===== config.mk =====
export PLATFORM = ihp-sg13g2
export DESIGN_NAME = register_bus_arbiter
export DESIGN_NICKNAME = d
export VERILOG_FILES = /design/src/rtl/register_bus_arbiter.sv
export SDC_FILE = /design/constraint.sdc
export NUM_CORES = 1
export LEC_CHECK = 0
export BUFFER_PORTS_ARGS = -buffer_cell sg13g2_buf_2
export CORE_MARGIN = 20
export CORE_UTILIZATION = 50
export CTS_BUF_LIST = sg13g2_buf_8 sg13g2_buf_16
export DETAILED_ROUTE_END_ITERATION = 12
export PLACE_DENSITY = 0.85
export SLEW_MARGIN = 20
export SYNTH_ARGS = -nofsm -noshare
export SYNTH_HDL_FRONTEND = slang
export SYNTH_SLANG_ARGS = --single-unit

===== constraint.sdc =====
create_clock -name Clock -period 1.9 [get_ports Clock]
set_clock_uncertainty 0.05 [all_clocks]
set_input_delay 0.475 -clock Clock [delete_from_list [all_inputs] [get_ports Clock]]
set_output_delay 0.475 -clock Clock [all_outputs]
set_load 0.01 [all_outputs]

===== src/rtl/register_bus_arbiter.sv =====
// Round-robin arbiter that lets four requesters perform READ/WRITE/CLEAR/PRESET
// operations on eight shared registers through a single strobe/data bus.
module register_bus_arbiter #(
  parameter int NrOfBits = 8
) (
  input  logic                  Clock,
  input  logic                  Reset,
  input  logic                  Tick,
  input  logic [3:0]            req,
  input  logic [7:0]            req_op,
  input  logic [11:0]           req_addr,
  input  logic [4*NrOfBits-1:0] req_data,
  output logic [3:0]            gnt,
  output logic [3:0]            done,
  output logic [7:0]            reg_ce,
  output logic [7:0]            reg_cs,
  output logic [7:0]            reg_clr,
  output logic [7:0]            reg_pre,
  output logic [NrOfBits-1:0]   bus_d,
  output logic                  rd_valid,
  output logic                  busy
);

  typedef enum logic [1:0] {IDLE, EXEC, DONE} state_e;
  typedef enum logic [1:0] {OP_READ = 2'b00, OP_WRITE = 2'b01,
                            OP_CLEAR = 2'b10, OP_PRESET = 2'b11} op_e;

  state_e                state_q, state_d;
  logic   [1:0]          ptr_q, ptr_d;
  logic   [1:0]          win_q, win_d;
  op_e                   op_q, op_d;
  logic   [2:0]          addr_q, addr_d;
  logic   [NrOfBits-1:0] data_q, data_d;

  logic                  pick_found;
  logic   [1:0]          pick_idx;
  logic   [1:0]          pick_op;
  logic   [2:0]          pick_addr;
  logic   [NrOfBits-1:0] pick_data;

  // Scan from ptr upward modulo 4; the first asserted request wins.
  always_comb begin
    pick_found = 1'b0;
    pick_idx   = '0;
    pick_op    = '0;
    pick_addr  = '0;
    pick_data  = '0;
    for (int unsigned i = 0; i < 4; i++) begin
      int unsigned idx;
      idx = (32'(ptr_q) + i) % 4;
      if (!pick_found && req[idx]) begin
        pick_found = 1'b1;
        pick_idx   = 2'(idx);
        pick_op    = req_op[2*idx +: 2];
        pick_addr  = req_addr[3*idx +: 3];
        pick_data  = req_data[NrOfBits*idx +: NrOfBits];
      end
    end
  end

  always_comb begin
    state_d = state_q;
    ptr_d   = ptr_q;
    win_d   = win_q;
    op_d    = op_q;
    addr_d  = addr_q;
    data_d  = data_q;
    if (Tick) begin
      unique case (state_q)
        IDLE: if (pick_found) begin
          state_d = EXEC;
          win_d   = pick_idx;
          op_d    = op_e'(pick_op);
          addr_d  = pick_addr;
          data_d  = pick_data;
        end
        EXEC: state_d = DONE;
        DONE: begin
          state_d = IDLE;
          ptr_d   = win_q + 2'd1;
        end
        default: state_d = IDLE;
      endcase
    end
  end

  always_ff @(posedge Clock) begin
    if (Reset) begin
      state_q <= IDLE;
      ptr_q   <= '0;
      win_q   <= '0;
      op_q    <= OP_READ;
      addr_q  <= '0;
      data_q  <= '0;
    end else begin
      state_q <= state_d;
      ptr_q   <= ptr_d;
      win_q   <= win_d;
      op_q    <= op_d;
      addr_q  <= addr_d;
      data_q  <= data_d;
    end
  end

  // Outputs depend only on state and latched fields, so a Tick=0 stall holds them.
  always_comb begin
    gnt      = '0;
    done     = '0;
    reg_ce   = '0;
    reg_cs   = '1;
    reg_clr  = '0;
    reg_pre  = '0;
    bus_d    = '0;
    rd_valid = 1'b0;
    busy     = (state_q != IDLE);
    unique case (state_q)
      EXEC: begin
        gnt[win_q] = 1'b1;
        unique case (op_q)
          OP_READ: begin
            reg_cs[addr_q] = 1'b0;
            rd_valid       = 1'b1;
          end
          OP_WRITE: begin
            reg_ce[addr_q] = 1'b1;
            bus_d          = data_q;
          end
          OP_CLEAR:  reg_clr[addr_q] = 1'b1;
          OP_PRESET: reg_pre[addr_q] = 1'b1;
          default: ;
        endcase
      end
      DONE:    done[win_q] = 1'b1;
      default: ;
    endcase
  end

endmodule


**Word level (Yosys, flattened, before mapping)**

Index checks and enable logic that the tools add are counted.

- Register bits: 19
- Bits of input ports: 59

- Add/subtract/negate cells: 4
- $mul: 4
- $lt $le $gt $ge: 8
- Equal/unequal tests: 6
- Shifts and indexed selects: 12
- Muxes and demuxes: 48
- Bitwise logic cells: 1
- Reductions and logical operators: 14

Operator list:

| operator | count |
|---|---|
| variable part select 32 x 6 -> 8 bit | 4 |
| 2-to-1 mux 8 bit | 14 |
| variable part select 12 x 5 -> 3 bit | 4 |
| variable part select 8 x 4 -> 2 bit | 4 |
| 2-to-1 mux 2 bit | 9 |
| multiplier 2 x 2 -> 4 bit (first input constant) | 4 |
| < comparator 2 x 3 -> 1 bit (second input constant) | 5 |
| 2-to-1 mux 1 bit | 12 |
| 2-to-1 mux 3 bit | 4 |
| binary-select mux 1 bit (select 2 bit) | 4 |
| 2-to-1 mux 4 bit | 2 |
| NOT 8 bit | 1 |
| equality test 2 bit (second input constant) | 3 |
| logical AND 1 bit | 5 |
| adder 2 x 1 -> 2 bit (second input constant) | 2 |
| adder 2 bit (second input constant) | 2 |
| equality test 2 x 1 -> 1 bit (second input constant) | 2 |
| zero test 2 bit | 2 |
| < comparator 3 x 4 -> 1 bit (second input constant) | 1 |
| case mux 2 bit (2 select lines) | 1 |
| AND reduction 2 bit | 2 |
| demux 1 bit (select 3 bit) | 1 |
| greater-or-equal comparator 3 x 1 -> 1 bit (second input constant) | 1 |
| zero test 1 bit | 3 |
| 5 further kinds | 5 |

**Longest topological paths before layout**

Gate-level depths: netlist of the first run.

- Word-level depth: 14
- Gate-level depth with buffers: 8

**Worst setup path after synthesis of the first run**

Ideal clock, no wire load.

- Path type: input to register
- Start: input port req[3]
- End: register addr_q[2]
- Setup time: 127 ps
- Arrival: 1,201 ps
- Path slack: 522 ps
- Stages: 7
- Buffers on the path: 1
- Path through: nor2b_2 -> a22oi_1 -> o21ai_1 -> buf_8 -> nand2_1 -> and4_1 -> nor3_2

- Longest elaborated chain between the ends: 13
- Elaborated cells between the ends (all ways): 23
- Those cells by class: mux: 16; reduce/logical: 7

Ends and longest elaborated chain:

| what | RTL line | source |
|---|---|---|
| from (decl) | 9 | `input logic [3:0] req,` |
| binary-select mux 1 bit (select 2 bit) | 51 | `if (!pick_found && req[idx]) begin` |
| 2-to-1 mux 1 bit (not written as such) | 51 |  |
| 2-to-1 mux 1 bit | 51 |  |
| zero test 1 bit | 51 |  |
| logical AND 1 bit | 51 |  |
| 2-to-1 mux 1 bit | 51 |  |
| zero test 1 bit | 51 |  |
| logical AND 1 bit | 51 |  |
| 2-to-1 mux 1 bit | 51 |  |
| zero test 1 bit | 51 |  |
| logical AND 1 bit | 51 |  |
| 2-to-1 mux 1 bit | 51 |  |
| AND reduction 3 bit (no source line) | n/a |  |
| to (signal assigned) | 100 | `addr_q <= addr_d;` |
| to (decl) | 32 | `logic [2:0] addr_q, addr_d;` |

Parallel ways exist; a longest one is shown, timed or not. The select of a mux whose other input is x is not followed.
A chain may end at the register's enable or synchronous reset.

**Worst setup path in the final report of the first run**

- Start: register state_q[0]
- End: output port reg_clr[0]

- Longest elaborated chain between the ends: 2

Ends and longest elaborated chain:

| what | RTL line | source |
|---|---|---|
| from (decl) | 28 | `state_e state_q, state_d;` |
| from (signal assigned) | 96 | `state_q <= state_d;` |
| equality test 2 x 1 -> 1 bit | 116 | `unique case (state_q)` |
| 2-to-1 mux 8 bit | 116 |  |
| to (decl) | 17 | `output logic [7:0] reg_clr,` |

Every way passes these cells.

==> summary.txt, run 1 <==
GRT
  • Vias in the first global route: 2559
  • Total track usage: 8.338%
  • Initial antenna violation count: 0
  • Global route total overflow: 0
  • Pin count of the biggest net entering global routing: 9
  • First-pass GRT wire length: 16.20 mm

Run
  • Max_cap viols: 0

Power and ir drop
  • PD cells: 225.9 nW/um2
  • P_int: 0.9264 mW
  • Sw Pwr: 0.2658 mW
  • Sw frac: 22.29%
  • Gate power share: 24.5%
  • Worst vdd ir: 2.373 mV
  • Clk network pwr share: 25.2%
  • Reg power frac: 50.4%
  • Leakage Power: 187.9 nW

Worst setup path
  • Critical path type: register to primary output
  • WP data arrival: 1.10 ns
  • CP max FO: 8
  • CP max stage delay: 0.29 ns
  • Critical path startpoint category: register
  • CP bufs+invs: 1
  • CP Cell Sequence: nor2b_1 > nand3b_1 > nor4_1 > buf_2
  • Crit-path slowest cell: nand3b_1
  • Delay-heaviest family, CP: simple AND/OR/NAND/NOR gates
  • Worst setup EP type: primary output
  • Critical Path RT: 1.37 ns

Synthesis
  • Most common cell in the netlist: mux2_1
  • Mapped Area: 4062 um2
  • FF+latch count, synth: 19
  • Synth top cells by count: mux2_1, nor2_1, nand2b_1
  • Share of the synthesized area in the top cell type: 23.23%
  • Syn. warnings: 1
  • Synth area leaders: mux2_1, dfrbpq_1, nor2_1, nand2b_1, and4_1
  • Synth area leader: mux2_1
  • Sequential element share of the synthesized area: 22.92%
  • Syn Inst Count: 297
  • Syn_area_per_cell: 13.68 um2
  • Ys flop type: dfrbpq_1
  • Unique masters post-synth: 28

Floorplan
  • Starting density of the core: 52.06%
  • Die span in y: 130.1 um
  • Die W: 130.1 um
  • Placeable Area: 7804 um2
  • # Taps: 0
  • # rows: 23
  • Die area: 16940 um2
  • Num ports: 109

Route
  • ANT nets after route: 0
  • Avg WL per Cell: 23.66 um
  • Vias/cell: 5.570
  • DRT Pass-1 Iters: 4
  • Starting DRT DRC Count: 204
  • Via count: 2434
  • Total wire length: 10.34 mm
  • DRC errors left: 0

Timing
  • Rel. slew slack: 86.03%
  • Max-fanout violation count: 0
  • Fin. Hold Viols: 0
  • Slew Viols, Final: 0
  • Worst slew pin tran: 0.3503 ns
  • Period utilisation layout: 85.73%
  • RSZ-0062 raised after global routing: no
  • Final Setup Violations: 0
  • Tmin final: 1.629 ns
  • Setup TNS: 0 ns
  • Max Fclk: 613.9 MHz

Final layout
  • Post-layout util: 67.64%
  • Share of cells above drive strength 1: 29.98%
  • Layout area overhead: 29.92%
  • Post-layout nets: 497
  • # diodes: 0

Clock tree
  • CTS Sinks: 19
  • Post-CTS Setup Bufs: 0
  • CTS tree: built
  • Root Driver: buf_8
  • Clk Latency, worst-skew pair: 0.14 ns
  • Hold-fix buffers, CTS: 0
  • Post-cts resize count: 0
  • H-Tree Level Count: 2
  • Number of buffers created by CTS: 5
  • Maximum clock path buffer count: 2
  • Clock transition at the registers of the reported paths: 0.02 ns

Status
  • Status: finished, final reports clean

Placement
  • Input/output buffers: 108
  • GPL Wtd Cong: 0.5946
  • Post-DP HPWL: 8.915 mm

Min path
  • Worst hold path type: register to register
-- flip-flops by register name (all words and copies together), names as in the netlist --
signal	count
op_q	2
win_q	2
addr_q	3
data_q	8
ptr_q	2
state_q	2
-- per-layer routing --
metal	wire, um	up-vias	part of all wire [%]	global-route usage, %
Metal5	0	-	0	0
Metal2	5081	1055	49	20.51
Metal1	-	1321	-	-
Metal3	4987	58	48	13.70
Metal4	272	0	2.6	0
-- cell type report --
cell class | instances | area, um2
Multi-Input combinational cell | 251 | 2845
Fill cell | 417 | 2526
Timing Repair Buffer | 138 | 1219
Sequential cell | 19 | 930.8
Tie cell | 19 | 137.9
Clock buffer | 5 | 117.9
Inverter | 4 | 21.77
Clock inverter | 1 | 5.443
-- cells by family (layout without fill, tap and decap cells) --
kind of cell           count (synthesis)  count (layout)  share of synthesized area [%]
other                                  1              19                         0.1787
AND/OR/NAND/NOR                      165             165                          38.37
flip-flops                            19              19                          22.92
buffers and inverters                 26             148                          6.879
AO/OA/AOI/OAI                         34              34                          8.428
multiplexers                          52              52                          23.23
-- power by group through the flow --
stage | registers [mW] | clock network (mW) | logic (mW)
6_report | 0.601 | 0.300 | 0.292
5_1_grt | 0.604 | 0.319 | 0.321
4_1_cts | 0.601 | 0.303 | 0.290
3_5_place_dp | 0.605 | 0 | 0.289
3_3_place_gp | 0.603 | 0 | 0.281
2_1_floorplan | 0.598 | 0 | 0.198
-- placed cells by master (no fill, tap or decap), types with 3 or more instances in the layout --
cell type	netlist	final
nand3b_1	5	5
nor3_2	11	11
o21ai_1	7	7
inv_1	4	5
nor2_1	50	50
a22oi_1	16	16
nand2_1	20	20
nor2b_1	8	8
buf_1	10	26
dfrbpq_1	19	19
nor3_1	7	7
nor4_1	4	4
buf_2	7	111
and2_1	11	11
buf_8	2	6
or2_1	3	3
and4_1	13	13
a21oi_1	10	10
tiehi	1	19
nand2b_1	26	26
mux2_1	52	52
-- worst paths after layout --
kind / startpoint / endpoint / slack [ns] / cells past startpoint
hold / removal: data_q[1]$_SDFFE_PP0P_ / data_q[1]$_SDFFE_PP0P_ / 0.26 / 2
setup / recovery: state_q[0]$_SDFFE_PP0P_ / reg_clr[0] / 0.27 / 4
setup reg to reg: ptr_q[0]$_SDFFE_PP0P_ / op_q[0]$_SDFFE_PP0P_ / 0.43 / 7
hold reg to reg: data_q[1]$_SDFFE_PP0P_ / data_q[1]$_SDFFE_PP0P_ / 0.26 / 2
-- stage by stage --
step / instance area (um2) / hold WS (ns) / std cells / setup WS [ns] / power, mW
CTS: 5278 / 0.2568 / 437 / 0.2476 / 1.194
global route: 5278 / 0.2750 / 437 / 0.1410 / 1.244
finish: 5278 / 0.2568 / 437 / 0.2711 / 1.192
detailed placement: 5155 / 0.2487 / 431 / 0.2141 / 0.8946
global placement: 5155 / 0.2454 / 431 / 0.2513 / 0.8848
floorplan: 4193 / 0.2340 / 315 / 0.5224 / 0.7952
-- tightest hold or removal path: stages, from the launching register on --
cell	delay, ns
dfrbpq_1	0.17
nor2_1	0.06
nor3_1	0.04
Note: power is estimated with default switching activity, not from simulation.
==> run 2: changes to the inputs <==
- CORE_MARGIN: 20 -> 35
==> run 2 against run 1 <==
Effect of this change: core utilization barely moved; worst hold slack better by 0.0047 ns; routed wire length grew 20%; die area grew 51%; power rose by 0.35%; non-clock buffer count is 1 lower; register-to-register slack got worse by 0.19 ns; sequential share of layout area hardly changed; critical endpoint is now reg_ce[0].
==> summary.txt, run 2 (synthesis results as in run 1) <==
Worst setup path
  • WP data arrival: 1.23 ns (was 1.10 ns)
  • Reg2Reg Depth: 8 (was 7)
  • Critical path type: register to primary output (unchanged)
  • R2R setup slack: 0.24 ns (was 0.43 ns)
  • Worst setup EP type: primary output (unchanged)
  • CP max FO: 8 (unchanged)
  • Worst reg2reg startpoint: ptr_q[0]$_SDFFE_PP0P_ (unchanged)
  • End of the worst register-to-register path: data_q[7]$_SDFFE_PP0P_ (was op_q[0]$_SDFFE_PP0P_)
  • Critical path startpoint category: register (unchanged)
  • Critical Path RT: 1.37 ns (about the same)

Route
  • DRC errors left: 0 (unchanged)
  • Vias/cell: 5.773 (was 5.570)
  • DRT Pass-1 Iters: 4 (unchanged)
  • ANT nets after route: 0 (unchanged)
  • Starting DRT DRC Count: 195 (was 204)
  • Total wire length: 12.36 mm (was 10.34 mm)
  • Avg WL per Cell: 28.36 um (was 23.66 um)
  • Via count: 2517 (was 2434)

Timing
  • Fin. Hold Viols: 0 (unchanged)
  • Max-fanout violation count: 0 (unchanged)
  • Worst slew pin tran: 0.3703 ns (was 0.3503 ns)
  • Slew Viols, Final: 0 (unchanged)
  • Rel. slew slack: 85.23% (was 86.03%)
  • Max Fclk: 571.4 MHz (was 613.9 MHz)
  • RSZ-0062 raised after global routing: no (unchanged)
  • Period utilisation layout: 92.11% (was 85.73%)
  • Tmin final: 1.750 ns (was 1.629 ns)
  • Final Setup Violations: 0 (unchanged)
  • Setup TNS: 0 ns (unchanged)

Clock tree
  • H-Tree Level Count: 2 (unchanged)
  • Clk Latency, worst-skew pair: 0.14 ns (about the same)
  • Post-CTS Setup Bufs: 0 (unchanged)
  • Maximum clock path buffer count: 2 (unchanged)
  • Post-cts resize count: 0 (unchanged)
  • Number of buffers created by CTS: 5 (unchanged)
  • CTS Sinks: 19 (unchanged)
  • Hold-fix buffers, CTS: 0 (unchanged)
  • CTS tree: built (unchanged)
  • Root Driver: buf_8 (unchanged)
  • Clock transition at the registers of the reported paths: 0.03 ns (was 0.02 ns)

Floorplan
  • Die W: 160.1 um (was 130.1 um)
  • Placeable Area: 7804 um2 (unchanged)
  • Starting density of the core: 52.06% (unchanged)
  • Die area: 25640 um2 (was 16940 um2)
  • Num ports: 109 (unchanged)
  • Die span in y: 160.1 um (was 130.1 um)
  • # rows: 23 (unchanged)
  • # Taps: 0 (unchanged)

Run
  • Max_cap viols: 0 (unchanged)

GRT
  • Grt Metal2 use: 13.62% (was 20.51%)
  • First-pass GRT wire length: 17.82 mm (was 16.20 mm)
  • Grt Metal3 use: 11.21% (was 13.70%)
  • Total track usage: 6.163% (was 8.338%)
  • Global route hottest layer: Metal2 (unchanged)
  • Initial antenna violation count: 0 (unchanged)
  • Vias in the first global route: 2573 (was 2559)
  • GRT Metal4 Usage: 0% (unchanged)
  • Global route total overflow: 0 (unchanged)
  • Pin count of the biggest net entering global routing: 9 (unchanged)

Final layout
  • # diodes: 0 (unchanged)
  • Layout fillers: 409 (was 417)
  • Largest register by flop count: data_q (unchanged)
  • Layout area overhead: 30.01% (was 29.92%)
  • Post-layout util: 67.68% (was 67.64%)
  • Share of cells above drive strength 1: 30.73% (was 29.98%)
  • Most common cell after layout, fill and taps aside: buf_2 (unchanged)
  • Storage cell area: 930.8 um2 (unchanged)
  • Largest register FFs: 8 (unchanged)
  • Multi-input gate area: 2845 um2 (unchanged)
  • Post-layout nets: 496 (was 497)
  • Commonest cells after routing, fill and taps aside: buf_2, mux2_1, nor2_1 (unchanged)
  • Biggest regs: data_q (8), addr_q (3) (unchanged)
  • Cell area after layout: 5282 um2 (was 5278 um2)

Power and ir drop
  • Sw Pwr: 0.2666 mW (was 0.2658 mW)
  • Worst vdd ir: 1.470 mV (was 2.373 mV)
  • Clk network pwr share: 24.8% (was 25.2%)
  • Leakage Power: 189.3 nW (was 187.9 nW)
  • Reg power frac: 50.2% (was 50.4%)
  • P_int: 0.9298 mW (was 0.9264 mW)
  • Gate power share: 25.0% (was 24.5%)
  • PD cells: 226.6 nW/um2 (was 225.9 nW/um2)
  • Sw frac: 22.28% (was 22.29%)

Min path
  • Cells on Worst Hold Path: 2 (unchanged)
  • Hold Path Sink: data_q[2]$_SDFFE_PP0P_ (was data_q[1]$_SDFFE_PP0P_)
  • Worst hold path type: register to register (unchanged)
  • Hold Startpoint: data_q[2]$_SDFFE_PP0P_ (was data_q[1]$_SDFFE_PP0P_)

Status
  • Status: finished, final reports clean (unchanged)

Placement
  • GPL Wtd Cong: 0.6110 (was 0.5946)
  • Area post-placement: 5158 um2 (was 5155 um2)
  • Post-DP HPWL: 10.84 mm (was 8.915 mm)
  • Input/output buffers: 108 (unchanged)
-- run 2: layer usage --
metal   share of wire (%)  wire [um]
Metal2                 45       5606
Metal5                  0          0
Metal3                 52       6480
Metal4                2.2        277
-- run 2: power by group through the flow --
stage	combinational, mW	sequential [mW]	clock [mW]
6_report	0.299	0.601	0.296
5_1_grt	0.326	0.604	0.316
4_1_cts	0.298	0.601	0.301
3_5_place_dp	0.296	0.606	0
3_3_place_gp	0.286	0.604	0
2_1_floorplan	0.198	0.598	0
-- run 2: critical path, stage by stage (launching register included) --
cell and delay, ns:
dfrbpq_1 0.20, nand2b_1 0.21, nor2_1 0.12, nand2_1 0.22, nor4_1 0.18, buf_2 0.15
-- run 2: stage by stage --
step / instances / hold WS [ns] / worst slack [ns] / power [mW]
2_1_floorplan: 315 / 0.2340 / 0.5224 / 0.7952
3_3_place_gp: 430 / 0.2463 / 0.1513 / 0.8899
3_5_place_dp: 430 / 0.2615 / 0.09108 / 0.9019
4_1_cts: 436 / 0.2685 / 0.1397 / 1.200
5_1_grt: 436 / 0.2881 / 0.04018 / 1.246
6_report: 436 / 0.2614 / 0.1500 / 1.197
-- run 2: final cells by class --
class	instances	area share (%)
clock buffer	5	2.233
clock inverter	1	0.1031
inverter	4	0.4122
multi-input combinational	251	53.86
sequential	19	17.62
tie	19	2.611
timing repair buffer	137	23.15
-- run 2: worst max path at each step --
stage	startpoint	to	slack (ns)
after detailed placement	req[0]	op_q[1]$_SDFFE_PP0P_	0.09
after CTS	state_q[1]$_SDFFE_PP0P_	reg_ce[0]	0.14
after global placement	req[0]	data_q[7]$_SDFFE_PP0P_	0.15
after floorplan	req[3]	addr_q[2]$_SDFFE_PP0P_	0.52
final	state_q[1]$_SDFFE_PP0P_	reg_ce[0]	0.15
after global routing	state_q[1]$_SDFFE_PP0P_	reg_ce[0]	0.04
==> run 3: changes to the inputs <==
--- a/config.mk
+++ b/config.mk
@@ -9,6 +9,6 @@
 export CORE_MARGIN = 35
-export CORE_UTILIZATION = 50
+export CORE_UTILIZATION = 45
 export CTS_BUF_LIST = sg13g2_buf_8 sg13g2_buf_16
 export DETAILED_ROUTE_END_ITERATION = 12
-export PLACE_DENSITY = 0.85
+export PLACE_DENSITY = 0.78
 export SLEW_MARGIN = 20
==> constraint.sdc (replaced) <==
create_clock -name Clock -period 1.9 [get_ports Clock]
set_clock_uncertainty 0.05 [all_clocks]
set_input_delay 0.095 -clock Clock [delete_from_list [all_inputs] [get_ports Clock]]
set_output_delay 0.095 -clock Clock [all_outputs]
set_load 0.01 [all_outputs]
==> run 3 against run 2 <==
Effect of this change: fmax increased by 9.8%; critical path depth rose by 3; sequential power hardly changed; die area increased by 6.2%; critical path type is now register to register; largest power group unchanged.
==> summary.txt, run 3 (synthesis results as in run 1) <==
Final layout
  • Post-layout nets: 495 (was 496)
  • Share of cells above drive strength 1: 30.34% (was 30.73%)
  • Most common cell after layout, fill and taps aside: buf_2 (unchanged)
  • Biggest regs: data_q (8), addr_q (3) (unchanged)
  • Final Non-Filler Cells: 435 (was 436)
  • Commonest cells after routing, fill and taps aside: buf_2, mux2_1, nor2_1 (unchanged)
  • Cell area after layout: 5265 um2 (was 5282 um2)
  • Layout fillers: 469 (was 409)
  • Layout area overhead: 29.61% (was 30.01%)
  • Largest register FFs: 8 (unchanged)
  • # diodes: 0 (unchanged)
  • Largest register by flop count: data_q (unchanged)

Power and ir drop
  • Worst vdd ir: 1.640 mV (was 1.470 mV)
  • Leakage Power: 237.8 nW (was 189.3 nW)
  • PD cells: 227.6 nW/um2 (was 226.6 nW/um2)

GRT
  • First-pass GRT wire length: 16.99 mm (was 17.82 mm)
  • Vias in the first global route: 2544 (was 2573)
  • Pin count of the biggest net entering global routing: 9 (unchanged)
  • Global route total overflow: 0 (unchanged)
  • Total track usage: 5.604% (was 6.163%)
  • Initial antenna violation count: 0 (unchanged)

Floorplan
  • # Taps: 0 (unchanged)
  • Die area: 27230 um2 (was 25640 um2)
  • # rows: 24 (was 23)
  • Num ports: 109 (unchanged)
  • Die W: 165.0 um (was 160.1 um)
  • Placeable Area: 8578 um2 (was 7804 um2)
  • Die span in y: 165.0 um (was 160.1 um)
  • Starting density of the core: 47.36% (was 52.06%)

Route
  • Via count: 2537 (was 2517)
  • Vias/cell: 5.832 (was 5.773)
  • Starting DRT DRC Count: 146 (was 195)
  • Total wire length: 12.02 mm (was 12.36 mm)
  • ANT nets after route: 0 (unchanged)
  • Avg WL per Cell: 27.64 um (was 28.36 um)
  • DRC errors left: 0 (unchanged)
  • DRT Pass-1 Iters: 4 (unchanged)

Placement
  • GPL Wtd Cong: 0.6027 (was 0.6110)
  • Input/output buffers: 108 (unchanged)
  • Area post-placement: 5142 um2 (was 5158 um2)
  • Placed Cells: 429 (was 430)
  • Pre-CTS setup slack: 0.3339 ns (was 0.09108 ns)
  • Post-DP HPWL: 10.41 mm (was 10.84 mm)

Run
  • Max_cap viols: 0 (unchanged)

Status
  • Status: finished, final reports clean (unchanged)

Clock tree
  • CTS Sinks: 19 (unchanged)
  • Number of buffers created by CTS: 5 (unchanged)
  • Post-cts resize count: 0 (unchanged)
  • Maximum clock path buffer count: 2 (unchanged)
  • Hold-fix buffers, CTS: 0 (unchanged)
  • Clock transition at the registers of the reported paths: 0.03 ns (about the same)
  • Post-CTS Setup Bufs: 0 (unchanged)
  • Root Driver: buf_8 (unchanged)
  • CTS tree: built (unchanged)
  • Clk Latency, worst-skew pair: 0.14 ns (about the same)
  • H-Tree Level Count: 2 (unchanged)

Timing
  • Period utilisation layout: 83.86% (was 92.11%)
  • Worst slew pin tran: 0.4069 ns (was 0.3703 ns)
  • Max Fclk: 627.6 MHz (was 571.4 MHz)
  • RSZ-0062 raised after global routing: no (unchanged)
  • Max-fanout violation count: 0 (unchanged)
  • Fin. Hold Viols: 0 (unchanged)
  • Final Setup Violations: 0 (unchanged)
  • Tmin final: 1.593 ns (was 1.750 ns)
  • Setup TNS: 0 ns (unchanged)
  • Rel. slew slack: 83.77% (was 85.23%)
  • Slew Viols, Final: 0 (unchanged)
  • Setup WS post-layout: 0.3066 ns (was 0.1500 ns)

Min path
  • Hold Startpoint: Reset (was data_q[2]$_SDFFE_PP0P_)
  • Worst hold path type: input port to register (was register to register)

Worst setup path
  • CP max FO: 8 (unchanged)
  • CP bufs+invs: 4 (was 1)
  • WP data arrival: 1.56 ns (was 1.23 ns)
  • CP max stage delay: 0.24 ns (was 0.22 ns)
  • CP Cell Sequence: buf_2 > buf_2 > buf_1 > buf_1 > mux2_1 > a22oi_1 > and4_1 > nor3_2 (was nand2b_1 > nor2_1 > nand2_1 > nor4_1 > buf_2)
  • Worst reg2reg startpoint: ptr_q[0]$_SDFFE_PP0P_ (unchanged)
  • Critical Path RT: 1.87 ns (was 1.37 ns)
  • R2R setup slack: 0.31 ns (was 0.24 ns)
  • Critical path startpoint category: register (unchanged)
  • Crit-path slowest cell: dfrbpq_1 (was nand2_1)
  • Critical path type: register to register (was register to primary output)
  • Crit path from: ptr_q[0]$_SDFFE_PP0P_ (was state_q[1]$_SDFFE_PP0P_)
  • Worst setup EP type: register (was primary output)
  • Delay-heaviest family, CP: buffers and inverters (was simple AND/OR/NAND/NOR gates)
run 3: worst register-to-register path, stage delays in order, from the launching register on:
cell      delay [ns]
dfrbpq_1        0.24
buf_2           0.16
buf_2           0.15
buf_1           0.15
buf_1           0.22
mux2_1          0.21
a22oi_1         0.09
and4_1          0.17
nor3_2          0.04
run 3: metal layers:
| metal | track usage (%) | up-vias | routed length, um | share of wire, % |
|---|---|---|---|---|
| Metal1 | - | 1314 | - | - |
| Metal2 | 11.52 | 1165 | 5175 | 43 |
| Metal3 | 10.90 | 58 | 6622 | 55 |
| Metal4 | 0 | 0 | 226 | 1.9 |
| Metal5 | 0 | - | 0 | 0 |
run 3: worst paths after layout:
check / cells past startpoint / endpoint
worst min-delay path: 2 / data_q[5]$_SDFFE_PP0P_
worst max register to register: 8 / data_q[6]$_SDFFE_PP0P_
worst max-delay path: 8 / data_q[6]$_SDFFE_PP0P_
worst min register to register: 2 / data_q[1]$_SDFFE_PP0P_
run 3: report_power, final:
| part | total [mW] | internal (mW) | switching [mW] |
|---|---|---|---|
| clock network | 0.302 | 0.195 | 0.106 |
| logic | 0.296 | 0.150 | 0.145 |
| registers | 0.601 | 0.583 | 0.0183 |
run 3: cell type report:
class | count | area, um2 | area share, %
inverter | 4 | 21.77 | 0.4135
multi-input combinational | 251 | 2845 | 54.03
clock buffer | 5 | 117.9 | 2.240
sequential | 19 | 930.8 | 17.68
timing repair buffer | 136 | 1207 | 22.92
clock inverter | 1 | 5.443 | 0.1034
tie | 19 | 137.9 | 2.619
run 3: stage by stage:
step | hold WS [ns] | total power [mW] | utilization, %
final | 0.1224 | 1.199 | 61.38
after global routing | 0.1305 | 1.247 | 61.38
after CTS | 0.1227 | 1.203 | 61.38
after detailed placement | 0.2508 | 0.8986 | 59.94
after global placement | 0.2460 | 0.8903 | 59.94
after floorplan | 0.2296 | 0.7952 | -
